**src/rtl/jtframe_dump_pkg.sv**
```systemverilog
// Shared types and default widths for the jtframe trace capture scheduler.
package jtframe_dump_pkg;
    localparam int DW_DEF = 16;
    localparam int AW_DEF = 10;
    localparam int FW_DEF = 16;

    typedef enum logic [2:0] {IDLE, WAIT_DL, ARMED, CAPTURE, DONE} dump_state_t;
    typedef enum logic [1:0] {RD_IDLE, RD_ADDR, RD_DATA} rd_state_t;
endpackage

```
**src/rtl/jtframe_dump_frmcnt.sv**
```systemverilog
// Frame counter: counts falling edges of vertical sync, cleared when a ROM download ends.
module jtframe_dump_frmcnt
    import jtframe_dump_pkg::*;
#(
    parameter int FW = FW_DEF
)(
    input  logic          clk,
    input  logic          rst,
    input  logic          vs,
    input  logic          downloading,
    output logic          vs_fall,
    output logic [FW-1:0] frame_cnt
);
    logic vs_p1;
    logic dl_p1;
    logic dl_fall;

    assign vs_fall = vs_p1 & ~vs;
    assign dl_fall = dl_p1 & ~downloading;

    always_ff @(posedge clk) begin
        if (rst) begin
            vs_p1     <= 1'b0;
            dl_p1     <= 1'b0;
            frame_cnt <= '0;
        end else begin
            vs_p1 <= vs;
            dl_p1 <= downloading;
            // The end of a download restarts frame numbering even if a frame ends in the same cycle
            if (dl_fall)
                frame_cnt <= '0;
            else if (vs_fall)
                frame_cnt <= frame_cnt + FW'(1);
        end
    end
endmodule

```
**src/rtl/jtframe_dump_sched.sv**
```systemverilog
// Trace capture scheduler: opens a window at a chosen frame, writes probe samples to an
// external BRAM, then streams the captured words out through a req/ack readout.
module jtframe_dump_sched
    import jtframe_dump_pkg::*;
#(
    parameter int DW = DW_DEF,
    parameter int AW = AW_DEF,
    parameter int FW = FW_DEF
)(
    input  logic          clk,
    input  logic          rst,
    input  logic          vs,
    input  logic          downloading,
    input  logic          cen,
    input  logic          arm,
    input  logic [FW-1:0] start_frame,
    input  logic [FW-1:0] nframes,
    input  logic [DW-1:0] probe,
    output logic          buf_we,
    output logic [AW-1:0] buf_addr,
    output logic [DW-1:0] buf_din,
    input  logic [DW-1:0] buf_dout,
    input  logic          rd_req,
    output logic          rd_ack,
    output logic [DW-1:0] rd_data,
    output logic [FW-1:0] frame_cnt,
    output logic          busy,
    output logic          done,
    output logic          ovf,
    output logic [AW:0]   used
);
    localparam logic [AW:0] LAST = {1'b0, {AW{1'b1}}};

    dump_state_t   state;
    rd_state_t     rd_st;
    logic [AW:0]   rp;
    logic [FW-1:0] win_cnt;
    logic [FW-1:0] win_nx;
    logic [FW-1:0] frame_nx;
    logic          vs_fall;

    jtframe_dump_frmcnt #(.FW(FW)) u_frmcnt (
        .clk        (clk),
        .rst        (rst),
        .vs         (vs),
        .downloading(downloading),
        .vs_fall    (vs_fall),
        .frame_cnt  (frame_cnt)
    );

    assign frame_nx = frame_cnt + FW'(1);
    assign win_nx   = win_cnt + FW'(1);
    assign busy     = (state == ARMED) || (state == CAPTURE);
    assign done     = (state == DONE);

    always_ff @(posedge clk) begin
        if (rst) begin
            state    <= IDLE;
            rd_st    <= RD_IDLE;
            rp       <= '0;
            win_cnt  <= '0;
            used     <= '0;
            ovf      <= 1'b0;
            buf_we   <= 1'b0;
            buf_addr <= '0;
            buf_din  <= '0;
            rd_ack   <= 1'b0;
            rd_data  <= '0;
        end else begin
            buf_we <= 1'b0;
            rd_ack <= 1'b0;
            if (arm) begin
                // A new session from any state; a finished buffer keeps its last address
                state <= WAIT_DL;
                rd_st <= RD_IDLE;
                rp    <= '0;
                used  <= '0;
                ovf   <= 1'b0;
                if (state != DONE) buf_addr <= '0;
            end else begin
                case (state)
                    WAIT_DL: if (!downloading) state <= ARMED;
                    ARMED: begin
                        if (downloading)
                            state <= WAIT_DL;
                        else if (vs_fall && frame_nx == start_frame) begin
                            state   <= CAPTURE;
                            win_cnt <= '0;
                        end
                    end
                    CAPTURE: begin
                        if (downloading) begin
                            state <= WAIT_DL;
                            ovf   <= 1'b0;
                        end else begin
                            if (cen) begin
                                buf_we   <= 1'b1;
                                buf_din  <= probe;
                                buf_addr <= used[AW-1:0];
                                used     <= used + (AW+1)'(1);
                                if (used == LAST) begin
                                    ovf   <= 1'b1;
                                    state <= DONE;
                                end
                            end
                            if (vs_fall) begin
                                win_cnt <= win_nx;
                                if (nframes != '0 && win_nx == nframes) state <= DONE;
                            end
                        end
                    end
                    DONE: begin
                        // Readout: address, BRAM latency, then data capture
                        case (rd_st)
                            RD_IDLE: if (rd_req && rp != used) begin
                                buf_addr <= rp[AW-1:0];
                                rd_st    <= RD_ADDR;
                            end
                            RD_ADDR: rd_st <= RD_DATA;
                            RD_DATA: begin
                                rd_ack  <= 1'b1;
                                rd_data <= buf_dout;
                                rp      <= rp + (AW+1)'(1);
                                rd_st   <= RD_IDLE;
                            end
                            default: rd_st <= RD_IDLE;
                        endcase
                    end
                    default: state <= IDLE;
                endcase
            end
        end
    end
endmodule
```
**config.mk**
```make
export PLATFORM = ihp-sg13g2
export DESIGN_NAME = jtframe_dump_sched
export DESIGN_NICKNAME = d
export VERILOG_FILES = /design/src/rtl/jtframe_dump_pkg.sv /design/src/rtl/jtframe_dump_frmcnt.sv /design/src/rtl/jtframe_dump_sched.sv
export SDC_FILE = /design/constraint.sdc
export NUM_CORES = 1
export LEC_CHECK = 0
export BUFFER_PORTS_ARGS = -buffer_cell sg13g2_buf_4
export CORE_ASPECT_RATIO = 1.25
export CORE_MARGIN = 22
export CORE_UTILIZATION = 55
export DETAILED_ROUTE_END_ITERATION = 7
export GPL_ROUTABILITY_DRIVEN = 0
export PLACE_DENSITY = 0.78
export SLEW_MARGIN = 25
export SYNTH_ARGS = -nofsm -noshare
export SYNTH_HDL_FRONTEND = slang
export SYNTH_SLANG_ARGS = --single-unit
```
**constraint.sdc**
```tcl
create_clock -name clk -period 2.4 [get_ports clk]
set_input_delay 0.12 -clock clk [delete_from_list [all_inputs] [get_ports clk]]
set_output_delay 0.12 -clock clk [all_outputs]
set_load 0.02 [all_outputs]
```
==> results.ini <==
[run_status]
status=finished, violations left
failed_checks=max-fanout violations

[clocking]
cts_hold_buffers=33
numCtsBuffers=17
clockBufferDepth=2
post_cts.repair.setup_buffers=0
cts_resized=0
clock_sinks=106
cts_tree=done
h-tree-depth=4
clk_transition_reported_paths_ns=0.03
clockRootBuffer=buf_8
clk_latency_ns=0.30

[die]
die_y_um=209
tap_cells=0
die_area_um2=36800
core_um2=21400
ios=145
floorplan.initialDensity=0.560
die_w_um=176
row_count=43

[timing]
finalCritPeriodShare=0.891
holdWs_ns=0.0207
fin_crit_ns=2.14
setup_viol=0
worst_slack_ns=0.261
drv_fanout=1
fin_skew_ns=0.00910
tightest_slew_ns=0.432
setup-tns-final_ns=0
fmax_mhz=467
hold_violations=0
relSlewSlack=0.828
rsz0062_at_grt=no
drv_slew=0

[layout]
drive_gt1_frac=0.165
area_growth_pct=31.0
diodes=0
num-fill-cells=975
seqCellArea_um2=5190
final_area_um2=15700
final_nets=1136
fin_util=0.733
multiInputGateArea_um2=5780

[place]
place_ws_ns=0.276
placed_area_um2=14400
dp_hpwl_mm=20.0
io_buffers=144

[grt]
grt_pass1_wl_mm=39.8
grt_pass1_vias=5837
grt_usage=0.0946
antenna_found_initial=0
grt_max_degree=17
grt-ovfl-total=0

[synthesis]
synthTopCellsByArea=dfrbpq_1 43%, nand2_1 7.3%, a21oi_1 4.8%
synth_top_area_cell=dfrbpq_1
yosysMostFrequentCell=nand2_1
avgSynthCellArea_um2=15.3
ys.flop_type=dfrbpq_1
synth_top_area_frac=0.434
yosys_register_bits=106
yosysUniqueCellTypes=36
syn_area_um2=12000
seq_area_frac_synth=0.434
synthCells=780
synth_common_cells=120 x nand2_1, 106 x dfrbpq_1, 75 x nor2_1
synth_warnings=1

[critical_path]
cp-end-kind=register
worstPathArrival_ns=2.31
rrSetupSlack_ns=0.26
critical_path_class=reg2reg
reg2regPathDepth=8
cp_max_fo=8
cp-endpoint=win_cnt[3]
r2r-end=win_cnt[3]
startpoint=u_frmcnt.frame_cnt[4]
r2r-start=u_frmcnt.frame_cnt[4]
worstPathRequired_ns=2.57
cp-start-kind=register

[power_and_ir_drop]
switching_share=0.150
p_int_mw=3.53
ir_drop_uv=5500
p_clk_frac=0.366
powerDensity_nw_per_um2=265
seqPwrFrac=0.580
power.switching_mw=0.620
comb_power_share=0.055
leakage_nw=465

[detailed_routing]
ant_nets=0
routed_via_density=5.56
via_count=5943
drt-total-wl_mm=25.6
wl_per_cell_um=23.9
drt_drc_violations_left=0
drt-initial-drc-count=377
drtPass1Iterations=4

[hold_path]
hold_path.class=in2reg

[job]
maxCapViolations=0

-- through the flow --
| stage | cells | power (mW) |
|---|---|---|
| after global routing | 1069 | 4.25 |
| after CTS | 1069 | 4.17 |
| after global placement | 1013 | 2.61 |
| after detailed placement | 1013 | 2.61 |
| final | 1069 | 4.15 |
| after floorplan | 885 | 2.52 |
-- final cells by class --
cell class / instances / area share
timing repair buffer: 223 / 0.189
clock inverter: 6 / 0.00208
tie: 106 / 0.0491
sequential: 106 / 0.331
inverter: 36 / 0.0125
multi-input combinational: 575 / 0.368
clock buffer: 17 / 0.0478
-- worst max-delay path, cell delays in order, from the launching register on --
cell and delay [ns]:
dfrbpq_1 0.28, nand4_1 0.39, nor3_2 0.18, mux2_1 0.20
a221oi_1 0.19, nand2_1 0.15, o21ai_1 0.36, buf_1 0.21
a22oi_1 0.07
-- placed cells by master (no fill, tap or decap), types with 16 or more instances in the layout --
cell type,instances
buf_4,144
xor2_1,35
and2_1,18
dfrbpq_1,106
inv_1,42
nor2_1,75
buf_1,46
nand2b_1,17
xnor2_1,37
mux2_1,19
tiehi,106
nand4_1,25
o21ai_1,29
a21oi_1,63
dlygate4sd3_1,33
nand2_1,120
nor2b_1,17
nand3_1,27
buf_16,16
nor3_1,22
-- registers in the layout, summed over array words and instances (netlist names) --
signal / cells
u_frmcnt.frame_cnt: 16
used: 11
u_frmcnt.vs_p1: 1
rp: 11
buf_din: 16
win_cnt: 16
ovf: 1
u_frmcnt.dl_p1: 1
buf_addr: 10
rd_data: 16
state: 3
rd_ack: 1
buf_we: 1
rd_st: 2
-- metal layers --
layer,up-vias,track usage,routed length [um]
Metal5,-,0,0
Metal4,0,0.00194,847
Metal3,135,0.123,9590
Metal2,2642,0.270,15100
Metal1,3166,-,-
-- worst min-delay path by stage --
stage               depth (start not counted)        start             end  slack [ns]
floorplan                                   1           vs  u_frmcnt.vs_p1        0.21
global placement                            2           vs  u_frmcnt.vs_p1        0.28
detailed placement                          2           vs  u_frmcnt.vs_p1        0.29
CTS                                         3  buf_dout[9]      rd_data[9]       0.009
global route                                3  buf_dout[9]      rd_data[9]        0.01
finish                                      3  buf_dout[9]      rd_data[9]        0.02
-- cells by family after synthesis --
| logic type | share of synthesized area |
|---|---|
| buffers and inverters | 0.0828 |
| XOR/XNOR | 0.0873 |
| other | 0.000607 |
| multiplexers | 0.0288 |
| AO/OA/AOI/OAI | 0.0920 |
| AND/OR/NAND/NOR | 0.274 |
| flip-flops | 0.434 |
-- power groups by stage --
stage | logic [mW] | registers [mW] | clock network, mW
after floorplan | 0.0964 | 2.42 | 0
after global placement | 0.185 | 2.43 | 0
after detailed placement | 0.186 | 2.43 | 0
after CTS | 0.223 | 2.40 | 1.54
after global routing | 0.247 | 2.40 | 1.60
final | 0.227 | 2.40 | 1.52
(Power assumes the default switching activity.)
